[src/rtl/uart_pkg.sv]
// Shared types and helpers for the 8N1 UART receiver.
// Optional parity support is enabled with UART_RX_PARITY_EN.
package uart_pkg;

    localparam int UART_DATA_W = 8;

    typedef enum logic [2:0] {
        IDLE,
        START,
        DATA,
        PARITY,
        STOP,
        BREAK
    } rx_state_t;

    // Whole clk cycles per line bit; the fractional part is truncated.
    function automatic int cycles_per_bit(input int clk_hz, input int baud);
        return clk_hz / baud;
    endfunction

endpackage

[src/rtl/uart_rx_if.sv]
// Byte delivery and error-pulse interface between uart_rx and its consumer.
// parity_err exists only when UART_RX_PARITY_EN is defined.
interface uart_rx_if;
    import uart_pkg::*;

    logic [UART_DATA_W-1:0] data;
    logic                   valid;
    logic                   ready;
    logic                   frame_err;
    logic                   overrun;
`ifdef UART_RX_PARITY_EN
    logic                   parity_err;

    modport master (output data, output valid, output frame_err, output overrun,
                    output parity_err, input ready);
    modport slave  (input data, input valid, input frame_err, input overrun,
                    input parity_err, output ready);
`else
    modport master (output data, output valid, output frame_err, output overrun,
                    input ready);
    modport slave  (input data, input valid, input frame_err, input overrun,
                    output ready);
`endif

endinterface

[src/rtl/uart_rx_bit_sync.sv]
// Two-flop synchroniser for an asynchronous single-bit input, with a
// configurable reset value so an idle-high line does not look active out of reset.
module uart_rx_bit_sync #(
    parameter logic RST_VAL = 1'b1
) (
    input  logic clk,
    input  logic reset,
    input  logic d_i,
    output logic q_o
);

    logic meta_q;
    logic sync_q;

    // NOTE: non-blocking assignments keep the two stages as distinct flops;
    // blocking ones would collapse the chain into a single register.
    always_ff @(posedge clk or posedge reset) begin
        if (reset) begin
            meta_q <= RST_VAL;
            sync_q <= RST_VAL;
        end else begin
            meta_q <= d_i;
            sync_q <= meta_q;
        end
    end

    assign q_o = sync_q;

endmodule

[src/rtl/uart_rx.sv]
// 8N1 UART receiver: mid-bit sampling, one-entry valid/ready holding register,
// single-cycle framing/overrun pulses. Define UART_RX_PARITY_EN for even parity.
module uart_rx
    import uart_pkg::*;
#(
    parameter int UART_CLK_FREQ = 24_000_000,
    parameter int UART_BAUD     = 115_200
) (
    input  logic     clk,
    input  logic     reset,
    input  logic     uart_rxd,
    uart_rx_if.master rx_if
);

    localparam int BIT_CYC  = cycles_per_bit(UART_CLK_FREQ, UART_BAUD);
    localparam int HALF_CYC = BIT_CYC / 2;
    localparam int CNT_W    = $clog2(BIT_CYC);
    localparam int IDX_W    = $clog2(UART_DATA_W);

    if (BIT_CYC < 4) begin : g_bit_cyc_chk
        $error("uart_rx: BIT_CYC must be at least 4");
    end

    logic                   rx_s;
    rx_state_t              state_q;
    logic [CNT_W-1:0]       cnt_q;
    logic [IDX_W-1:0]       bit_idx_q;
    logic [UART_DATA_W-1:0] shift_q;
    logic [UART_DATA_W-1:0] data_q;
    logic                   valid_q;
    logic                   frame_err_q;
    logic                   overrun_q;
    logic                   sample;
    logic                   byte_ok;

    uart_rx_bit_sync #(.RST_VAL(1'b1)) u_sync (
        .clk   (clk),
        .reset (reset),
        .d_i   (uart_rxd),
        .q_o   (rx_s)
    );

    assign sample = (cnt_q == '0);

`ifdef UART_RX_PARITY_EN
    logic parity_err_q;
    logic parity_bad_q;

    assign byte_ok          = !parity_bad_q;
    assign rx_if.parity_err = parity_err_q;
`else
    assign byte_ok = 1'b1;
`endif

    always_ff @(posedge clk or posedge reset) begin
        if (reset) begin
            state_q      <= IDLE;
            cnt_q        <= '0;
            bit_idx_q    <= '0;
            shift_q      <= '0;
            data_q       <= '0;
            valid_q      <= 1'b0;
            frame_err_q  <= 1'b0;
            overrun_q    <= 1'b0;
`ifdef UART_RX_PARITY_EN
            parity_err_q <= 1'b0;
            parity_bad_q <= 1'b0;
`endif
        end else begin
            frame_err_q <= 1'b0;
            overrun_q   <= 1'b0;
`ifdef UART_RX_PARITY_EN
            parity_err_q <= 1'b0;
`endif
            // Consumption; a byte delivered in this same cycle overrides it below.
            if (valid_q && rx_if.ready) valid_q <= 1'b0;

            // NOTE: every state is listed with a default arm so an illegal
            // encoding recovers to IDLE instead of holding forever.
            case (state_q)
                IDLE: begin
                    if (!rx_s) begin
                        state_q <= START;
                        cnt_q   <= CNT_W'(HALF_CYC - 1);
                    end
                end
                START: begin
                    if (!sample) begin
                        cnt_q <= cnt_q - CNT_W'(1);
                    end else if (!rx_s) begin
                        state_q   <= DATA;
                        bit_idx_q <= '0;
                        cnt_q     <= CNT_W'(BIT_CYC - 1);
`ifdef UART_RX_PARITY_EN
                        parity_bad_q <= 1'b0;
`endif
                    end else begin
                        state_q <= IDLE;
                    end
                end
                DATA: begin
                    if (!sample) begin
                        cnt_q <= cnt_q - CNT_W'(1);
                    end else begin
                        shift_q   <= {rx_s, shift_q[UART_DATA_W-1:1]};
                        bit_idx_q <= bit_idx_q + IDX_W'(1);
                        cnt_q     <= CNT_W'(BIT_CYC - 1);
                        if (bit_idx_q == IDX_W'(UART_DATA_W - 1)) begin
`ifdef UART_RX_PARITY_EN
                            state_q <= PARITY;
`else
                            state_q <= STOP;
`endif
                        end
                    end
                end
`ifdef UART_RX_PARITY_EN
                PARITY: begin
                    if (!sample) begin
                        cnt_q <= cnt_q - CNT_W'(1);
                    end else begin
                        state_q      <= STOP;
                        cnt_q        <= CNT_W'(BIT_CYC - 1);
                        parity_bad_q <= (rx_s != ^shift_q);
                        parity_err_q <= (rx_s != ^shift_q);
                    end
                end
`endif
                STOP: begin
                    if (!sample) begin
                        cnt_q <= cnt_q - CNT_W'(1);
                    end else if (rx_s) begin
                        state_q <= IDLE;
                        if (byte_ok) begin
                            if (!valid_q || rx_if.ready) begin
                                data_q  <= shift_q;
                                valid_q <= 1'b1;
                            end else begin
                                overrun_q <= 1'b1;
                            end
                        end
                    end else begin
                        frame_err_q <= 1'b1;
                        state_q     <= BREAK;
                    end
                end
                BREAK: begin
                    if (rx_s) state_q <= IDLE;
                end
                default: state_q <= IDLE;
            endcase
        end
    end

    assign rx_if.data      = data_q;
    assign rx_if.valid     = valid_q;
    assign rx_if.frame_err = frame_err_q;
    assign rx_if.overrun   = overrun_q;

endmodule
[src/flat_wrapper.sv]
// flat-port wrapper written by rule: the top's interface ports become plain ports
module uart_rx_flat import uart_pkg::*;
#(
    parameter int UART_CLK_FREQ = 24_000_000,
    parameter int UART_BAUD     = 115_200
)
  (clk, reset, uart_rxd, rx_if_data, rx_if_valid, rx_if_frame_err, rx_if_overrun, rx_if_ready);
  uart_rx_if rx_if_i ();
  input  logic clk;
  input  logic reset;
  input  logic uart_rxd;
  output wire logic [$bits(rx_if_i.data)-1:0] rx_if_data;
  output wire logic [$bits(rx_if_i.valid)-1:0] rx_if_valid;
  output wire logic [$bits(rx_if_i.frame_err)-1:0] rx_if_frame_err;
  output wire logic [$bits(rx_if_i.overrun)-1:0] rx_if_overrun;
  input wire logic [$bits(rx_if_i.ready)-1:0] rx_if_ready;
  assign rx_if_data = rx_if_i.data;
  assign rx_if_valid = rx_if_i.valid;
  assign rx_if_frame_err = rx_if_i.frame_err;
  assign rx_if_overrun = rx_if_i.overrun;
  assign rx_if_i.ready = rx_if_ready;
  uart_rx #(.UART_CLK_FREQ(UART_CLK_FREQ), .UART_BAUD(UART_BAUD)) u_core (.clk(clk), .reset(reset), .uart_rxd(uart_rxd), .rx_if(rx_if_i));
endmodule
[config.mk]
export PLATFORM = ihp-sg13g2
export DESIGN_NAME = uart_rx_flat
export DESIGN_NICKNAME = d
export VERILOG_FILES = /design/src/rtl/uart_pkg.sv /design/src/rtl/uart_rx_if.sv /design/src/rtl/uart_rx_bit_sync.sv /design/src/rtl/uart_rx.sv /design/src/flat_wrapper.sv
export SDC_FILE = /design/constraint.sdc
export NUM_CORES = 1
export LEC_CHECK = 0
export ABC_AREA = 1
export BUFFER_PORTS_ARGS = -buffer_cell sg13g2_buf_2
export CORE_AREA = 18 18 91 94
export DETAILED_ROUTE_END_ITERATION = 10
export DIE_AREA = 0 0 109 112
export PLACE_DENSITY = 0.78
export SYNTH_ARGS = -nofsm -noshare
export SYNTH_HDL_FRONTEND = slang
export SYNTH_SLANG_ARGS = --single-unit
[constraint.sdc]
create_clock -name clk -period 1.7 [get_ports clk]
set_input_delay 0.34 -clock clk [delete_from_list [all_inputs] [get_ports clk]]
set_output_delay 0.34 -clock clk [all_outputs]
set_load 0.02 [all_outputs]
==> summary.txt, run 1 <==
Share of layout cells above drive strength 1 -> 13.89%
Top-area cell type share of the netlist area -> 58.48%
Syn Std Cell Area -> 2932 um^2
Fmax -> 691.2 MHz
Most common cell after layout, fill and taps aside -> nand2_1
1st-iter DRT viols -> 89
GRT Residual Overflow -> 0
Final Skew -> 4.162 ps
CP arrival -> 1530 ps
Mean Syn Cell Area -> 16.29 um^2
Mapped Cells -> 180
Initial antenna violation count -> 0
Worst Tran Pin Value -> 315.8 ps
Class of the worst hold path -> reg -> reg
# diodes -> 0
Max Cap Viol -> 0
Post-Place Cells -> 200
Core box area -> 5206 um^2
Placer Congestion -> 0.4599
Setup violators final -> 0
Mapped Nets -> 184
Mux contribution to synthesized area -> 0%
Reg2reg start -> u_core.cnt_q[0]
Layout Cells excl Fill -> 216
ANT nets after route -> 0
Die area -> 12210 um^2
RSZ-0062 raised after global routing -> false
Part of the cycle the worst path needs -> 85.10%
Via/cell ratio -> 5.829
Setup slack, reg-to-reg -> 250 ps
Number of global-route vias before repair -> 1326
P per Cell Area -> 647.9 nW/um^2
Tot Pwr -> 2.101 mW
Layout area overhead -> 10.58%
Clock Latency Late Sink -> 220 ps
R2r worst-path depth -> 9
Synthesized flop and latch total -> 35
Routed WL per cell -> 19.46 um
Post-route DRC -> 0
Nets -> 217
Crit end category -> flip-flop
Dominant cell type by area after synthesis -> dfrbpq_1
Die width -> 109 um
CTS Sinks -> 35
Starting Density -> 56.33%
Hpwl dp -> 3.156 mm
Ys Warns -> 1
Post-synthesis compound-gate area fraction -> 11.51%
TritonCTS Buffers -> 9
Pleak -> 137.8 nW
Worst Hold End -> u_core.u_sync.q_o
Max IR drop VDD -> 16.16 mV
Cell row count -> 19
Fillers -> 271
CTS Hold Buffers Added -> 0
Final Critical Period -> 1447 ps
Gr usage total -> 5.545%
Status -> finished clean
Simple-Gate Fraction of Synth Area -> 20.61%
Max-fanout violation count -> 0
R2R Path End -> u_core.rx_if.data[5]
Critical hold path startpoint -> u_core.u_sync.meta_q
Die extent in y -> 112 um
Most frequent cells in the layout -> 45 x nand2_1, 35 x dfrbpq_1, 30 x o21ai_1, 28 x inv_1, 15 x buf_2
First-pass GRT wire length -> 7.502 mm
Area contributors post-synth -> dfrbpq_1 58%, nand2_1 11%, o21ai_1 9.3%
Largest family of logic cells by synthesized area -> simple AND/OR/NAND/NOR gates
CTS tree -> built
# Taps -> 0
Clock H-tree levels -> 3
Slew HR -> 87.41%
Clk Tree Root Cell -> buf_4
Seq/Total Area, Yosys -> 58.48%
Worst-path clk slew -> 40 ps
Pins over their slew limit -> 0
Crit Path Max Fanout -> 8
Io pins -> 15
Hold path cells -> 0
Critical Path Start Type -> flip-flop
DR vias -> 1259
Critical path required time -> 1780 ps
Max Buffers Root-to-Sink -> 2
Hold violation count in the final report -> 0
Fin Setup TNS -> 0 ps
Worst Setup Path Type -> reg -> reg
XOR/XNOR Fraction of Synth Area -> 2.475%
# port buffers -> 14
Total wire length -> 4.204 mm
DRT Pass-1 Iters -> 4
Largest net degree at the start of global routing -> 9
Netlist cell types -> 22
per-stage QoR:
stage	worst slack, ps	area (um^2)	hold WS [ps]	util, %
after detailed placement	237.7	3063	184.5	58.84
after global routing	72.97	3242	203.7	62.29
final	253.3	3242	197.5	62.29
after global placement	323.5	3063	184.7	58.84
after floorplan	444.2	2932	183.6	-
after CTS	220.3	3221	195.6	61.87
layer usage:
| layer | vias to the layer above | GRT usage (%) | routed length [um] |
|---|---|---|---|
| Metal1 | 678 | - | - |
| Metal2 | 551 | 14.92 | 2240 |
| Metal3 | 30 | 8.145 | 1819 |
| Metal4 | 0 | 0.1617 | 143 |
| Metal5 | - | 0 | 0 |
where the power goes:
part	switching [mW]	internal (mW)	total, mW
logic	0.254	0.146	0.401
registers	0.0548	1.25	1.31
clock network	0.192	0.202	0.394
total	0.501	1.60	2.10
registers in the layout (all words and copies together) (netlist names):
signal,flops
u_core.cnt_q,8
u_core.rx_if.data,8
u_core.shift_q,8
u_core.bit_idx_q,3
u_core.state_q,3
u_core.rx_if.frame_err,1
u_core.rx_if.overrun,1
u_core.rx_if.valid,1
u_core.u_sync.meta_q,1
u_core.u_sync.q_o,1
worst max-delay path: stages (launching register included):
cell      delay, ps
dfrbpq_1        210
nor2_2          100
nand3_1         160
nor3_2          180
nand3_1         130
buf_4           110
inv_2            50
nand3_1         110
buf_1           160
o21ai_1         110
cell type report:
class	instances	area, um^2	share of cell area, %
inverter	24	132.5	4.085
timing repair buffer	26	223.2	6.883
clock buffer	9	130.6	4.029
multi-input combinational	117	1014	31.28
sequential	35	1715	52.88
clock inverter	5	27.22	0.8394
repair_timing:
action | in CTS | in global routing
setup buffers | 0 | 2
setup endpoints to repair | 0 | 1
resized for setup | 0 | 0
kinds of logic after synthesis:
group,after synthesis
flip-flops,35
AND/OR/NAND/NOR,75
buffers and inverters,28
XOR/XNOR,5
AO/OA/AOI/OAI,37
Yosys cell counts:
library cell and n:
o21ai_1 30, a21oi_1 6, xnor2_1 5, nor2_2 1, buf_8 2, a22oi_1 1
inv_1 23, nor3_1 5, nand2b_1 4, nor3_2 1, nor2_1 7, buf_2 1
nand3_1 4, buf_4 1, nand2_2 1, nor4_1 1, dfrbpq_1 35, nand4_1 2
inv_2 1, nand2_1 45, or2_2 1, nor2b_1 3
worst max-delay path by stage:
| stage | startpoint | to | slack, ps | cells after the start |
|---|---|---|---|---|
| final | u_core.cnt_q[0] | u_core.rx_if.data[5] | 250 | 9 |
| after global routing | u_core.cnt_q[0] | u_core.rx_if.data[7] | 70 | 9 |
| after CTS | u_core.cnt_q[0] | u_core.rx_if.data[0] | 220 | 8 |
| after detailed placement | u_core.cnt_q[0] | u_core.rx_if.data[0] | 240 | 8 |
| after global placement | u_core.cnt_q[0] | u_core.rx_if.data[6] | 320 | 8 |
| after floorplan | u_core.cnt_q[0] | u_core.rx_if.data[6] | 440 | 10 |
No activity file was read; power rests on OpenSTA's default activity.
==> run 2, diff against run 1 <==
--- a/config.mk
+++ b/config.mk
@@ -7,10 +7,9 @@
 export LEC_CHECK = 0
 export ABC_AREA = 1
 export BUFFER_PORTS_ARGS = -buffer_cell sg13g2_buf_2
-export CORE_AREA = 18 18 91 94
+export CORE_AREA = 18 18 100 103
 export DETAILED_ROUTE_END_ITERATION = 10
-export DIE_AREA = 0 0 109 112
-export PLACE_DENSITY = 0.78
+export DIE_AREA = 0 0 118 121
 export SYNTH_ARGS = -nofsm -noshare
 export SYNTH_HDL_FRONTEND = slang
 export SYNTH_SLANG_ARGS = --single-unit
==> summary.txt, run 2 (synthesized netlist as in run 1, its figures left out) <==
Status -> finished clean
# Taps -> 0 (unchanged)
Metal4 wire len -> 81 um (-43%)
Critical Path Start Type -> flip-flop
Number of global-route vias before repair -> 1211 (-8.7%)
Top delay family on crit path -> simple AND/OR/NAND/NOR gates
Hpwl dp -> 3.053 mm (-3.3%)
Clock Latency Late Sink -> 220 ps (about the same)
# port buffers -> 14 (unchanged)
Gr usage total -> 4.502% (-1.0 points)
Part of the cycle the worst path needs -> 89.54% (+4.4 points)
Share of layout cells above drive strength 1 -> 13.30% (-0.59 points)
Initial antenna violation count -> 0 (unchanged)
Post-route DRC -> 0 (unchanged)
Clk Tree Root Cell -> buf_4
Class of the worst hold path -> reg -> reg
Nets -> 219 (+0.92%)
Starting Density -> 43.21% (-13 points)
Crit Path Max Fanout -> 8 (unchanged)
# diodes -> 0 (unchanged)
GRT Residual Overflow -> 0 (unchanged)
Fmax -> 656.9 MHz (-5.0%)
Max-fanout violation count -> 0 (unchanged)
Critical path's slowest cell -> nand3_1
Slew HR -> 90.95% (+3.5 points)
Via/cell ratio -> 5.390 (-7.5%)
Largest net degree at the start of global routing -> 9 (unchanged)
Pins over their slew limit -> 0 (unchanged)
Fillers -> 410 (+51%)
CTS tree -> built
Placer Congestion -> 0.4472 (-2.8%)
TritonCTS Buffers -> 9 (unchanged)
DRT Pass-1 Iters -> 3 (-1)
Post-CTS sizing -> 0 (unchanged)
Die area -> 14280 um^2 (+17%)
Critical path required time -> 1790 ps (about the same)
First-pass GRT wire length -> 6.840 mm (-8.8%)
CTS Hold Buffers Added -> 0 (unchanged)
CTS Sinks -> 35 (unchanged)
Metal3 WL post-DR -> 1.757 mm (-3.4%)
P per Cell Area -> 647.4 nW/um^2 (about the same)
Fin util -> 47.97% (-14 points)
WL Metal2 -> 2.211 mm (-1.3%)
Die width -> 118 um (+8.3%)
Setup violators final -> 0 (unchanged)
Crit end category -> flip-flop
Core box area -> 6786 um^2 (+30%)
Final Critical Period -> 1522 ps (+75.50 ps)
CP max stage delay -> 220 ps (about the same)
Post-CTS Setup Inserts -> 0 (unchanged)
Die extent in y -> 121 um (+8.0%)
RSZ-0062 raised after global routing -> false
Final Skew -> 5.688 ps (+1.526 ps)
Pleak -> 231.7 nW (+68%)
Clock H-tree levels -> 3 (unchanged)
Worst Tran Pin Value -> 226.8 ps (-88.97 ps)
Max Cap Viol -> 0 (unchanged)
Max IR drop VDD -> 3.076 mV (-81%)
CP arrival -> 1620 ps (+90 ps)
1st-iter DRT viols -> 60 (-33%)
Crit-path most repeated cell -> nand3_1
Routed WL per cell -> 18.58 um (-4.5%)
Hold violation count in the final report -> 0 (unchanged)
Worst path cell trace -> nor2_2, nand3_1, nor3_2, nand3_1, inv_2, nand3_1, buf_4, o21ai_1
Worst-path clk slew -> 40 ps (about the same)
CP bufs+invs -> 2 (-1)
Cell row count -> 22 (+3)
DR vias -> 1175 (-6.7%)
Total wire length -> 4.050 mm (-3.7%)
Max Buffers Root-to-Sink -> 2 (unchanged)
Layout area overhead -> 11.01%
Io pins -> 15 (unchanged)
Most frequent cells in the layout -> 45 x nand2_1, 35 x dfrbpq_1, 30 x o21ai_1, 28 x inv_1, 14 x buf_2
Fin Setup TNS -> 0 ps (unchanged)
Most common cell after layout, fill and taps aside -> nand2_1
ANT nets after route -> 0 (unchanged)
Worst Setup Path Type -> reg -> reg
==> run 2: cell types whose count changed in the layout (fill, tap and decap cells not counted), sizes merged <==
cell	change
buf	+2
==> run 2: layout make-up <==
type,instances,area (um^2),area share [%]
Inverter,24,132.5,4.069
Multi-Input combinational cell,117,1014,31.16
Clock buffer,9,130.6,4.013
Timing Repair Buffer,28,235.9,7.246
Sequential cell,35,1715,52.68
Clock inverter,5,27.22,0.8361
==> run 2: where the power goes <==
| part | switching [mW] | internal, mW | total (mW) |
|---|---|---|---|
| logic | 0.259 | 0.151 | 0.409 |
| registers | 0.0527 | 1.25 | 1.30 |
| clock network | 0.192 | 0.202 | 0.394 |
==> run 2: path summary, 6_finish.rpt <==
| check | startpoint | endpoint | depth (start not counted) | slack (ps) |
|---|---|---|---|---|
| max in group asynchronous | reset | u_core.cnt_q[4] | 4 | 850 |
| max | u_core.cnt_q[0] | u_core.rx_if.data[6] | 8 | 180 |
| min | u_core.u_sync.meta_q | u_core.u_sync.q_o | 0 | 190 |
| max reg2reg | u_core.cnt_q[0] | u_core.rx_if.data[6] | 8 | 180 |
| min reg2reg | u_core.u_sync.meta_q | u_core.u_sync.q_o | 0 | 190 |
| min in group asynchronous | reset | u_core.shift_q[5] | 2 | 340 |
==> run 2: per-stage QoR <==
step	power, mW	setup slack (ps)	instance area [um^2]	std cells	hold slack, ps
after detailed placement	1.718	181.0	3097	204	184.5
final	2.107	177.8	3255	218	194.1
after global routing	2.232	3.214	3255	218	197.9
after CTS	2.120	166.7	3255	218	196.5
after floorplan	1.630	444.2	2932	180	183.6
after global placement	1.713	260.8	3097	204	184.6
==> run 2: per-layer routing <==
| layer | share of wire [%] | GRT usage [%] |
|---|---|---|
| Metal3 | 43 | 6.914 |
| Metal5 | 0 | 0 |
| Metal2 | 55 | 11.62 |
| Metal4 | 2.0 | 0.1730 |
